**config.mk**
```make
export PLATFORM = asap7
export DESIGN_NAME = adsr_note_sequencer
export DESIGN_NICKNAME = d
export VERILOG_FILES = /design/src/rtl/adsr_note_sequencer.sv
export SDC_FILE = /design/constraint.sdc
export NUM_CORES = 1
export LEC_CHECK = 0
export BUFFER_PORTS_ARGS = -buffer_cell BUFx4_ASAP7_75t_R
export CAP_MARGIN = 0
export CELL_PAD_IN_SITES_DETAIL_PLACEMENT = 0
export CELL_PAD_IN_SITES_GLOBAL_PLACEMENT = 2
export CORE_UTILIZATION = 35
export CORNER = TC
export CTS_BUF_LIST = BUFx2_ASAP7_75t_R BUFx4_ASAP7_75t_R BUFx8_ASAP7_75t_R
export DETAILED_ROUTE_END_ITERATION = 8
export PLACE_DENSITY_LB_ADDON = 0.3
export SYNTH_ARGS = -nofsm -noshare
export SYNTH_HDL_FRONTEND = slang
export SYNTH_SLANG_ARGS = --single-unit
export TNS_END_PERCENT = 20
```
**constraint.sdc**
```tcl
# times in ps, capacitances in fF
create_clock -name clk -period 605 [get_ports clk]
set_clock_uncertainty 20 [all_clocks]
set_input_delay 121 -clock clk [delete_from_list [all_inputs] [get_ports clk]]
set_output_delay 121 -clock clk [all_outputs]
set_load 1 [all_outputs]
```
**src/rtl/adsr_note_sequencer.sv**
```systemverilog
// adsr_note_sequencer: programmable step sequencer driving one square-wave/ADSR voice
// Ports: clk/reset (sync, active-high); wr_en/wr_addr/wr_data write the pattern
// (word = {last, duration[7:0], rest, note[5:0]}); gate_ticks sets note_off time
// inside each step; loop_en restarts at step 0 at pattern end; start/stop control
// playback; freq_select/note_on/note_off feed the voice; busy, step_idx and done
// report progress.
module adsr_note_sequencer #(
  parameter int STEPS = 16,
  parameter int TICK_DIV = 25000,
  localparam int AW = $clog2(STEPS),
  localparam int PW = $clog2(TICK_DIV)
) (
  input  logic          clk,
  input  logic          reset,
  input  logic          wr_en,
  input  logic [AW-1:0] wr_addr,
  input  logic [15:0]   wr_data,
  input  logic [7:0]    gate_ticks,
  input  logic          loop_en,
  input  logic          start,
  input  logic          stop,
  output logic [5:0]    freq_select,
  output logic          note_on,
  output logic          note_off,
  output logic          busy,
  output logic [AW-1:0] step_idx,
  output logic          done
);
  typedef enum logic [1:0] {IDLE, FETCH, PLAY} state_t;
  state_t state, state_n;
  logic [15:0] mem [STEPS];
  logic [15:0] word, word_n;
  logic [PW-1:0] presc, presc_n;
  logic [7:0] elapsed, el_n, el_inc, d, g;
  logic sounding, snd_n, on_n, off_n, done_n, tick;
  logic [5:0] freq_n;
  logic [AW-1:0] step_n;
  assign busy = state != IDLE;
  assign d = word[14:7] == 8'd0 ? 8'd1 : word[14:7];
  assign g = gate_ticks == 8'd0 ? 8'd1 : gate_ticks;
  assign tick = presc == PW'(TICK_DIV - 1);
  assign el_inc = elapsed + 8'd1;
  always_ff @(posedge clk)
    if (reset)
      for (int i = 0; i < STEPS; i++) mem[i] <= '0;
    else if (wr_en)
      mem[wr_addr] <= wr_data;
  always_comb begin
    state_n = state;
    step_n = step_idx;
    freq_n = freq_select;
    on_n = 1'b0;
    off_n = 1'b0;
    done_n = 1'b0;
    word_n = word;
    presc_n = presc;
    el_n = elapsed;
    snd_n = sounding;
    if (stop) begin
      if (state != IDLE) begin
        state_n = IDLE;
        off_n = sounding;
        snd_n = 1'b0;
      end
    end else if (start) begin
      state_n = FETCH;
      step_n = '0;
      off_n = sounding;
      snd_n = 1'b0;
    end else begin
      case (state)
        FETCH: begin
          word_n = mem[step_idx];
          freq_n = mem[step_idx][5:0];
          on_n = ~mem[step_idx][6];
          snd_n = ~mem[step_idx][6];
          presc_n = '0;
          el_n = '0;
          state_n = PLAY;
        end
        PLAY: begin
          presc_n = tick ? '0 : presc + PW'(1);
          if (tick) begin
            el_n = el_inc;
            // gate end, or step end when the gate is at least the duration
            if (sounding && (el_inc == g || el_inc == d)) begin
              off_n = 1'b1;
              snd_n = 1'b0;
            end
            if (el_inc == d) begin
              if (word[15] || step_idx == AW'(STEPS - 1)) begin
                if (loop_en) begin
                  step_n = '0;
                  state_n = FETCH;
                end else begin
                  done_n = 1'b1;
                  state_n = IDLE;
                end
              end else begin
                step_n = step_idx + AW'(1);
                state_n = FETCH;
              end
            end
          end
        end
        default: ;
      endcase
    end
  end
  always_ff @(posedge clk)
    if (reset) begin
      state <= IDLE;
      step_idx <= '0;
      freq_select <= '0;
      note_on <= 1'b0;
      note_off <= 1'b0;
      done <= 1'b0;
      word <= '0;
      presc <= '0;
      elapsed <= '0;
      sounding <= 1'b0;
    end else begin
      state <= state_n;
      step_idx <= step_n;
      freq_select <= freq_n;
      note_on <= on_n;
      note_off <= off_n;
      done <= done_n;
      word <= word_n;
      presc <= presc_n;
      elapsed <= el_n;
      sounding <= snd_n;
    end
endmodule

```
**asap7_excerpts/config.mk**
```make
# Some lines of asap7/config.mk
# The design's config.mk overrides what is set with ?=.
export DONT_USE_CELLS          = *x1p*_ASAP7* *xp*_ASAP7*
export DONT_USE_CELLS          += SDF* ICG*
export PLACE_DENSITY ?= 0.60
export MIN_ROUTING_LAYER       ?= M2
export MIN_CLK_ROUTING_LAYER   ?= M4
export MAX_ROUTING_LAYER       ?= M7
```
**asap7_excerpts/tech.lef**
```lef
# Some lines of asap7/lef/asap7_tech_1x_201209.lef
LAYER M1
  TYPE ROUTING ;
  DIRECTION VERTICAL ;
  PITCH 0.036 ;
  WIDTH 0.018 ;
END M1
LAYER M2
  TYPE ROUTING ;
  DIRECTION HORIZONTAL ;
  WIDTH 0.018 ;
  PITCH 0.045 0.036 ;
END M2
LAYER M3
  TYPE ROUTING ;
  DIRECTION VERTICAL ;
  PITCH 0.036 ;
  WIDTH 0.018 ;
END M3
LAYER M4
  TYPE ROUTING ;
  DIRECTION HORIZONTAL ;
  PITCH 0.048 ;
  WIDTH 0.024 ;
END M4
LAYER M5
  TYPE ROUTING ;
  DIRECTION VERTICAL ;
  PITCH 0.048 ;
  WIDTH 0.024 ;
END M5
LAYER M6
  TYPE ROUTING ;
  DIRECTION HORIZONTAL ;
  PITCH 0.064 ;
  WIDTH 0.032 ;
END M6
LAYER M7
  TYPE ROUTING ;
  DIRECTION VERTICAL ;
  PITCH 0.064 ;
  WIDTH 0.032 ;
  TYPE ROUTING ;
  DIRECTION VERTICAL ;
END M7
# Some lines of asap7/lef/asap7sc7p5t_28_R_1x_220121a.lef
SITE asap7sc7p5t
  CLASS CORE ;
  SIZE 0.054 BY 0.270 ;
END asap7sc7p5t
```
**asap7_excerpts/setRC.tcl**
```tcl
# Some lines of asap7/setRC.tcl
# kohm/um and fF/um, for estimates until the routed wires are extracted.
set_layer_rc -layer M2 -resistance 4.62311E-02 -capacitance 1.84542E-01
set_layer_rc -layer M3 -resistance 3.63251E-02 -capacitance 1.53955E-01
set_layer_rc -layer M4 -resistance 2.03083E-02 -capacitance 1.89434E-01
set_layer_rc -layer M5 -resistance 1.93005E-02 -capacitance 1.71593E-01
set_layer_rc -layer M6 -resistance 1.18619E-02 -capacitance 1.76146E-01
set_layer_rc -layer M7 -resistance 1.25311E-02 -capacitance 1.47030E-01
set_wire_rc -signal -resistance 3.23151E-02 -capacitance 1.73323E-01
set_wire_rc -clock -resistance 5.13971E-02 -capacitance 1.44549E-01
```
**asap7_excerpts/cells.lib**
```liberty
/* An excerpt, not the whole library; the values are those that the flow read. It holds, for a
   selection of cell families, the type with the most total area after synthesis. It also covers
   part of the worst setup path after layout. Delay tables are given for some arcs of that path, cut
   to the rows and columns near its slews and loads. Where several tables fit an arc's edges, the
   slowest sets its delay; tables that set no delay on this path are left out. The other tables are
   samples, cut to their first index points. Units and nominal conditions, the same in each file,
   are given once. Everything else is left out. */
/* asap7/lib/NLDM/asap7sc7p5t_AO_RVT_TT_nldm_211120.lib.gz */
library (asap7sc7p5t_AO_RVT_TT_nldm_211120) {
  delay_model : table_lookup;
  capacitive_load_unit (1,ff);
  leakage_power_unit : "1pW";
  time_unit : "1ps";
  voltage_unit : "1V";
  nom_temperature : 25;
  nom_voltage : 0.7;
  operating_conditions (PVT_0P7V_25C) {
    process : 1;
    temperature : 25;
    voltage : 0.7;
  }
  lu_table_template (delay_template_7x7_x1) {
    variable_1 : input_net_transition;
    variable_2 : total_output_net_capacitance;
  }
  cell (AO221x1_ASAP7_75t_R) {
    area : 0.1458;
    pin (Y) {
      direction : output;
      function : "(A1 * A2) + (B1 * B2) + (C)";
      timing () {
        related_pin : "B1";
        timing_sense : positive_unate;
        timing_type : combinational;
        when : "(A1 * !A2 * B2 * !C)";
        cell_rise (delay_template_7x7_x1) {
          index_1 ("20, 40");
          index_2 ("0.72, 1.44, 2.88");
          values ( \
            "27.6661, 31.3968, 37.8571", \
            "33.2897, 37.0929, 43.5859" \
          );
        }
      }
    }
    pin (A1) {
      direction : input;
      capacitance : 0.47191;
    }
    pin (A2) {
      direction : input;
      capacitance : 0.437606;
    }
    pin (B1) {
      direction : input;
      capacitance : 0.517836;
    }
    pin (B2) {
      direction : input;
      capacitance : 0.484954;
    }
    pin (C) {
      direction : input;
      capacitance : 0.481658;
    }
  }
}
/* asap7/lib/NLDM/asap7sc7p5t_INVBUF_RVT_TT_nldm_220122.lib.gz */
library (asap7sc7p5t_INVBUF_RVT_TT_nldm_211120) {
  cell (BUFx2_ASAP7_75t_R) {
    area : 0.0729;
    leakage_power () {
      value : 136.426;
    }
    pin (Y) {
      direction : output;
      function : "A";
    }
    pin (A) {
      direction : input;
      capacitance : 0.534279;
    }
  }
}
/* asap7/lib/NLDM/asap7sc7p5t_OA_RVT_TT_nldm_211120.lib.gz */
library (asap7sc7p5t_OA_RVT_TT_nldm_211120) {
  cell (OA21x2_ASAP7_75t_R) {
    area : 0.10206;
    leakage_power () {
      value : 177.822;
    }
    pin (Y) {
      direction : output;
      function : "(A1 * B) + (A2 * B)";
    }
    pin (A1) {
      direction : input;
      capacitance : 0.554684;
    }
    pin (A2) {
      direction : input;
      capacitance : 0.584891;
    }
    pin (B) {
      direction : input;
      capacitance : 0.572654;
    }
  }
}
/* asap7/lib/NLDM/asap7sc7p5t_SEQ_RVT_TT_nldm_220123.lib */
library (asap7sc7p5t_SEQ_RVT_TT_nldm_220123) {
  lu_table_template (delay_template_7x7) {
    variable_1 : input_net_transition;
    variable_2 : total_output_net_capacitance;
  }
  power_lut_template (passive_power_template_7x1) {
    variable_1 : input_transition_time;
  }
  cell (DFFHQNx1_ASAP7_75t_R) {
    area : 0.2916;
    leakage_power () {
      value : 229.737;
    }
    pin (QN) {
      direction : output;
      function : "IQN";
      timing () {
        related_pin : "CLK";
        timing_sense : non_unate;
        timing_type : rising_edge;
        cell_fall (delay_template_7x7) {
          index_1 ("10, 20");
          index_2 ("5.76, 11.52");
          values ( \
            "73.1098, 93.7363", \
            "76.3841, 97.0178" \
          );
        }
      }
    }
    pin (CLK) {
      direction : input;
      capacitance : 0.474736;
      internal_power () {
        when : "(!D * !QN)";
        fall_power (passive_power_template_7x1) {
          index_1 ("5, 10, 20");
          values ( \
            "0.573837, 0.570405, 0.564506" \
          );
        }
      }
    }
    pin (D) {
      direction : input;
      capacitance : 0.558822;
    }
    ff (IQN,IQNN) {
      clocked_on : "CLK";
      next_state : "!D";
    }
  }
}
/* asap7/lib/NLDM/asap7sc7p5t_SIMPLE_RVT_TT_nldm_211120.lib.gz */
library (asap7sc7p5t_SIMPLE_RVT_TT_nldm_211120) {
  lu_table_template (delay_template_7x7_x1) {
    variable_1 : input_net_transition;
    variable_2 : total_output_net_capacitance;
  }
  cell (AND4x2_ASAP7_75t_R) {
    area : 0.11664;
    pin (Y) {
      direction : output;
      function : "(A * B * C * D)";
      timing () {
        related_pin : "C";
        timing_sense : positive_unate;
        timing_type : combinational;
        cell_rise (delay_template_7x7_x1) {
          index_1 ("10, 20");
          index_2 ("2.88, 5.76");
          values ( \
            "41.1861, 48.8631", \
            "43.0265, 50.7215" \
          );
        }
      }
    }
    pin (A) {
      direction : input;
      capacitance : 0.594102;
    }
    pin (B) {
      direction : input;
      capacitance : 0.551155;
    }
    pin (C) {
      direction : input;
      capacitance : 0.548683;
    }
    pin (D) {
      direction : input;
      capacitance : 0.565816;
    }
  }
  cell (AND5x1_ASAP7_75t_R) {
    area : 0.11664;
    pin (Y) {
      direction : output;
      function : "(A * B * C * D * E)";
      timing () {
        related_pin : "D";
        timing_sense : positive_unate;
        timing_type : combinational;
        cell_rise (delay_template_7x7_x1) {
          index_1 ("20, 40");
          index_2 ("5.76, 11.52");
          values ( \
            "63.0427, 86.5839", \
            "66.12, 89.6583" \
          );
        }
      }
    }
    pin (A) {
      direction : input;
      capacitance : 0.515454;
    }
    pin (B) {
      direction : input;
      capacitance : 0.467662;
    }
    pin (C) {
      direction : input;
      capacitance : 0.466734;
    }
    pin (D) {
      direction : input;
      capacitance : 0.468173;
    }
    pin (E) {
      direction : input;
      capacitance : 0.505024;
    }
  }
  cell (NAND2x1_ASAP7_75t_R) {
    area : 0.08748;
    leakage_power () {
      value : 91.2355;
    }
    pin (Y) {
      direction : output;
      function : "(!A) + (!B)";
    }
    pin (A) {
      direction : input;
      capacitance : 0.990183;
    }
    pin (B) {
      direction : input;
      capacitance : 0.990331;
    }
  }
  cell (OR3x1_ASAP7_75t_R) {
    area : 0.08748;
    leakage_power () {
      value : 98.7865;
    }
    pin (Y) {
      direction : output;
      function : "(A) + (B) + (C)";
      timing () {
        related_pin : "C";
        timing_sense : positive_unate;
        timing_type : combinational;
        cell_fall (delay_template_7x7_x1) {
          index_1 ("20, 40");
          index_2 ("1.44, 2.88, 5.76");
          values ( \
            "34.7543, 40.6799, 50.9759", \
            "38.4776, 44.4442, 54.7112" \
          );
        }
      }
    }
    pin (A) {
      direction : input;
      capacitance : 0.591509;
    }
    pin (B) {
      direction : input;
      capacitance : 0.553062;
    }
    pin (C) {
      direction : input;
      capacitance : 0.553348;
    }
  }
  cell (OR5x1_ASAP7_75t_R) {
    area : 0.11664;
    pin (Y) {
      direction : output;
      function : "(A) + (B) + (C) + (D) + (E)";
      timing () {
        related_pin : "A";
        timing_sense : positive_unate;
        timing_type : combinational;
        cell_fall (delay_template_7x7_x1) {
          index_1 ("80, 160");
          index_2 ("2.88, 5.76");
          values ( \
            "66.1094, 78.1715", \
            "79.4528, 91.5553" \
          );
        }
      }
    }
    pin (A) {
      direction : input;
      capacitance : 0.516661;
    }
    pin (B) {
      direction : input;
      capacitance : 0.469667;
    }
    pin (C) {
      direction : input;
      capacitance : 0.468006;
    }
    pin (D) {
      direction : input;
      capacitance : 0.468636;
    }
    pin (E) {
      direction : input;
      capacitance : 0.505944;
    }
  }
  cell (XNOR2x2_ASAP7_75t_R) {
    area : 0.16038;
    pin (Y) {
      direction : output;
      function : "(A * B) + (!A * !B)";
      timing () {
        related_pin : "B";
        timing_sense : negative_unate;
        timing_type : combinational;
        when : "!A";
        cell_rise (delay_template_7x7_x1) {
          index_1 ("20, 40, 80");
          index_2 ("1.44, 2.88");
          values ( \
            "32.7222, 36.0274", \
            "37.669, 40.9712", \
            "44.5061, 47.8157" \
          );
        }
      }
    }
    pin (A) {
      direction : input;
      capacitance : 0.972655;
    }
    pin (B) {
      direction : input;
      capacitance : 0.940348;
    }
  }
}
```
After elaboration in Yosys (flattened, before gate mapping)
Memory sizes are Yosys's and may differ from the RTL's. A register that Yosys moved wholly into a read port is not among the register bits.
Index checks and enable logic that the tools add are counted.

storage, ports and cells
  RAM bits = 256
  bits in registers = 55
  input port bits = 34
  logic and storage cells = 97
  memories kept = 1
  output and inout bits = 14

memory list
  name  depth  width  read ports  clocked after memory_dff  write ports  RTL line  source
  mem   16     16     1           1                         16           31        logic [15:0] mem [STEPS];

operators by class
  eq/ne operators = 12
  bitwise logic cells = 8
  muxes and demuxes = 43
  reductions and logical operators = 20
  add/subtract/negate cells = 3

operator list
  operator                 count
  $mux W4                  9
  $pmux W15 S2             1
  $mux W8                  3
  $mux W1                  19
  $eq A8 B8 Y1             2
  $logic_not A8 Y1         2
  $mux W16                 1
  $pmux W8 S2              1
  $reduce_or A16 Y1        1
  $add A15 B1 Y15 const B  1
  $eq A15 B15 Y1 const B   1
  $mux W15                 1
  $mux W2                  6
  $ne A4 B4 Y1 const B     3
  $reduce_and A4 Y1        3
  $reduce_bool A2 Y1       5
  $add A8 B1 Y8 const B    1
  $not A1 Y1               8
  $reduce_or A7 Y1         1
  $reduce_and A3 Y1        2
  $reduce_and A5 Y1        1
  $add A4 B1 Y4 const B    1
  $eq A4 B4 Y1 const B     1
  $pmux W2 S2              1
  10 further kinds         11

Longest topological paths before layout
  word-level depth = 10
  gate-level depth with buffers = 10
  gate-level depth less buffers = 7

Worst setup path after synthesis
Ideal clock, no wire load.

  path type = input-to-reg
  start point = in stop
  end point = reg presc[8]
  library setup time = 17.3 ps
  data required time = 567.7 ps
  setup slack = 200.1 ps
  buffers on the path = 2
  arrival = 367.5 ps
  stages = 9
  path through = BUFx2 -> OR2x2 -> OR3x1 -> BUFx2 -> AND2x2 -> OR5x1 -> NOR2x1 -> XNOR2x2 -> AND2x2

on the way
  longest elaborated chain between the ends = 2

RTL lines
  item                         RTL line  source
  start: declaration           21        input logic stop,
  $not A1 Y1 (no line)         n/a
  $reduce_and A3 Y1 (no line)  n/a
  end signal: assignment       130       presc <= presc_n;
  end: declaration             33        logic [PW-1:0] presc, presc_n;

No other way between the ends.
A chain may end at the register's enable or synchronous reset.

Worst setup path after layout
  start point = reg elapsed[0]
  end point = reg step_idx[1]

on the way
  longest elaborated chain between the ends = 4

RTL lines
  item                          RTL line  source
  start: declaration            34        logic [7:0] elapsed, el_n, el_inc, d, g;
  start signal: assignment      131       elapsed <= el_n;
  $add A8 B1 Y8                 42        assign el_inc = elapsed + 8'd1;
  $eq A8 B8 Y1                  90        if (el_inc == d) begin
  $reduce_bool A2 Y1 (no line)  n/a
  $reduce_and A5 Y1 (no line)   n/a
  end signal: assignment        124       step_idx <= step_n;
  end: declaration              26        output logic [AW-1:0] step_idx,

No other way between the ends.

Use of the excerpt's cells after synthesis
cells by type
  cell type         count  total area (µm²)
  DFFHQNx1          308    89.813
  OA21x2            206    21.024
  OR3x1             169    14.784
  BUFx2             183    13.341
  NAND2x1           152    13.297
  XNOR2x2           22     3.528
  AND5x1            4      0.467
  OR5x1             4      0.467
  AO221x1           1      0.146
  AND4x2            1      0.117
  other types (25)  813    72.317
  total             1863   229.300

Worst setup path after layout, arc by arc
Extracted parasitics: loads include the wires, and delays are computed at the effective capacitance, not at the whole load.

launch
  path type = reg-to-reg
  clock arrival at the launching flip-flop = 86.1 ps

arc by arc
  cell type  pins     transitions  input wire delay (ps)  input slew (ps)  load capacitance (fF)  arc delay (ps)  output arrival (ps)
  DFFHQNx1   CLK->QN  rise->fall   0.0                    15.7             9.46                   87.1            173.2
  OR5x1      A->Y     fall->fall   2.0                    82.0             3.03                   66.9            242.1
  OR3x1      C->Y     fall->fall   0.4                    34.4             2.77                   42.8            285.3
  XNOR2x2    B->Y     fall->rise   0.3                    27.1             0.82                   33.0            318.6
  AND4x2     C->Y     rise->rise   0.1                    10.0             4.25                   44.3            363.0
  AND2x2     B->Y     rise->rise   1.3                    31.0             3.28                   31.3            395.6
  AND5x1     D->Y     rise->rise   0.3                    20.5             1.33                   45.0            440.8
  AO221x1    B1->Y    rise->rise   0.2                    22.1             2.15                   35.0            476.1

end of the path
  arrival = 476.2 ps
  data required time = 651.4 ps
  setup slack = 175.2 ps

==> impl_metrics.toml <==
[outcome]
outcome = "completed"

[cells_and_area]
antennaDiodeCount = 0
final_area_sq_um = 240.8
final_nets = 1828
fillerInstances = 3190
drive_gt1_share_pct = 30.85
area_growth_pct = 5.029
final_cell_mix = "DFFHQNx1, INVx1, OA21x2"
fin_cells = 2061
regArea_sq_um = 89.86
layout_commonest_cell = "DFFHQNx1"
multiInputGateArea_sq_um = 114.9

[clocking]
worstSkewPairLatency_ps = 86
cts_tree = "done"
cts.htree.levels = 2
postCtsSetupBuffers = 0
clk_pin_slew_ps = 16
cts_num_sinks = 308
ctsResizeCount = 0
cts-buffers-inserted = 40
cts_max_path_buffers = 3
holdBufCountCts = 0
cts_root_buffer = "BUFx8"

[global_routing]
grt_pass1_vias = 14090
track_usage_pct = 8.587
overflow = 0
grt_pass1_wl_mm = 8.239
grt_max_degree = 98

[logic_synthesis]
yosysSeqAreaShare_pct = 39.17
synth_fp_nets = 1897
ys_warn_count = 1
yosys.area.top_type = "DFFHQNx1"
avgSynthCellArea_sq_um = 0.1231
netlist.area_leader.share_pct = 39.17
synth_cell_types = 35
ys_ff_latch = 308
synthCells = 1863
yosys-top-cells-area = "DFFHQNx1, OA21x2, OA211x2, OR3x1, OAI21x1"
netlist_area_sq_um = 229.3

[routing]
first_pass_iters = 4
wirelength_mm = 5.572
wl_m3_mm = 2.562
routed-wl-m4_um = 402
vias = 16430
drt_iter0_drc = 495
via_per_inst = 7.970
m2_length_mm = 2.500
postRouteAntennaNets = 0
drc = 0
wl_per_cell_um = 2.704

[sta]
whs_ps = 45.22
slew_headroom_pct = 11.61
setup_viol = 0
finalHoldViolCount = 0
clock.fmax_mhz = 2327
rsz0062_at_grt = "no"
setup_tns_ps = 0
tightest_slew_ps = 282.8
min_period_ps = 429.8
slew_violations = 0
period_share_pct = 71.04

[placement]
dp.cells = 1988
gp_congestion = 0.5458
port_buffers = 47
dpl_cell_area_sq_um = 230.4
place.detailed.hpwl_mm = 3.228

[die]
die_y_um = 27.60
ioPinCount = 48
fp.coreArea_sq_um = 648.3
rows = 94
start_util_pct = 35.37
die_x_um = 27.60
fp.dieArea_sq_um = 761.5

[worst_setup_path]
critPathLaunchType = "register"
cp-end-kind = "register"
crit_fanout = 11
criticalPathCategory = "reg2reg"
rrSetupSlack_ps = 175
arrival_ps = 476
cp.required_ps = 651

[flow_run]
drv_cap = 0

[worst_hold_path]
hold_class = "in2reg"

[power]
p_leak_uw = 0.2479
peakVddDrop_v = 0.001449
powerDensity_mw_per_mm2 = 5211
==> Yosys cell counts (all sizes together) <==
cell type,number
OR4,7
MAJ,1
OR2,6
OAI21,120
AND3,49
AND4,11
BUF,187
OR5,4
NAND3,3
XNOR2,23
XOR2,4
AO22,2
AOI211,1
NOR2,17
AO31,1
OA21,206
AO21,75
AOI21,11
OA22,1
NAND2,152
AND2,21
INV,247
OR3,170
OA211,145
AO32,84
AO221,1
NOR3,2
AND5,4
DFFHQN,308
==> sequential cells by signal, summed over array words and instances, names as in the netlist, named ones only <==
signal / cells
word: 10
mem: 256
state: 2
done: 1
elapsed: 8
sounding: 1
step_idx: 4
note_on: 1
note_off: 1
presc: 15
freq_select: 5
==> metrics by stage <==
| step | setup slack [ps] | util, % | power, uW |
|---|---|---|---|
| 2_1_floorplan | 200.1 | - | 718.9 |
| 3_3_place_gp | 127.5 | 35.54 | 736.1 |
| 3_5_place_dp | 128.2 | 35.54 | 736.4 |
| 4_1_cts | 175.5 | 37.15 | 1264 |
| 5_1_grt | 165.6 | 37.15 | 1290 |
| 6_report | 175.2 | 37.15 | 1255 |
==> metal layers <==
layer | global-route usage [%] | part of all wire [%]
M7 | 0 | 0
M6 | 0 | 0
M5 | 1.572 | 1.9
M4 | 1.828 | 7.2
M3 | 16.23 | 46
M2 | 22.30 | 45
==> final timing paths <==
path               from     endpoint  depth (start not counted)
max          elapsed[0]  step_idx[1]                          7
min             loop_en         done                          3
max reg2reg  elapsed[0]  step_idx[1]                          7
min reg2reg   mem[6][6]    mem[6][6]                          2
==> worst max-delay path, stage by stage, from the launching register on <==
cell,delay (ps)
DFFHQNx1,87
OR5x1,67
OR3x1,43
XNOR2x2,33
AND4x2,44
AND2x2,31
AND5x1,45
AO221x1,35
==> kinds of logic after synthesis <==
| family | synth area share [%] |
|---|---|
| AO/OA/AOI/OAI | 30.76 |
| AND/OR/NAND/NOR | 17.41 |
| buffers and inverters | 10.71 |
| flip-flops | 39.17 |
| XOR/XNOR | 1.895 |
| adder cells (fa/ha/maj) | 0.05723 |
==> report_power, final <==
group          switching (uW)  internal [uW]
Clock                     225            313
Combinational            50.0           37.1
Sequential               7.43            622
==> area by class of cell <==
class	count	area share, %
clock buffers	71	4.268
clock inverters	2	0.06054
inverters	247	4.498
multi-input cells	1121	47.72
flip-flops and latches	308	37.31
well taps	236	2.857
repair buffers	76	3.281
Note: power is estimated with default switching activity, not from simulation.
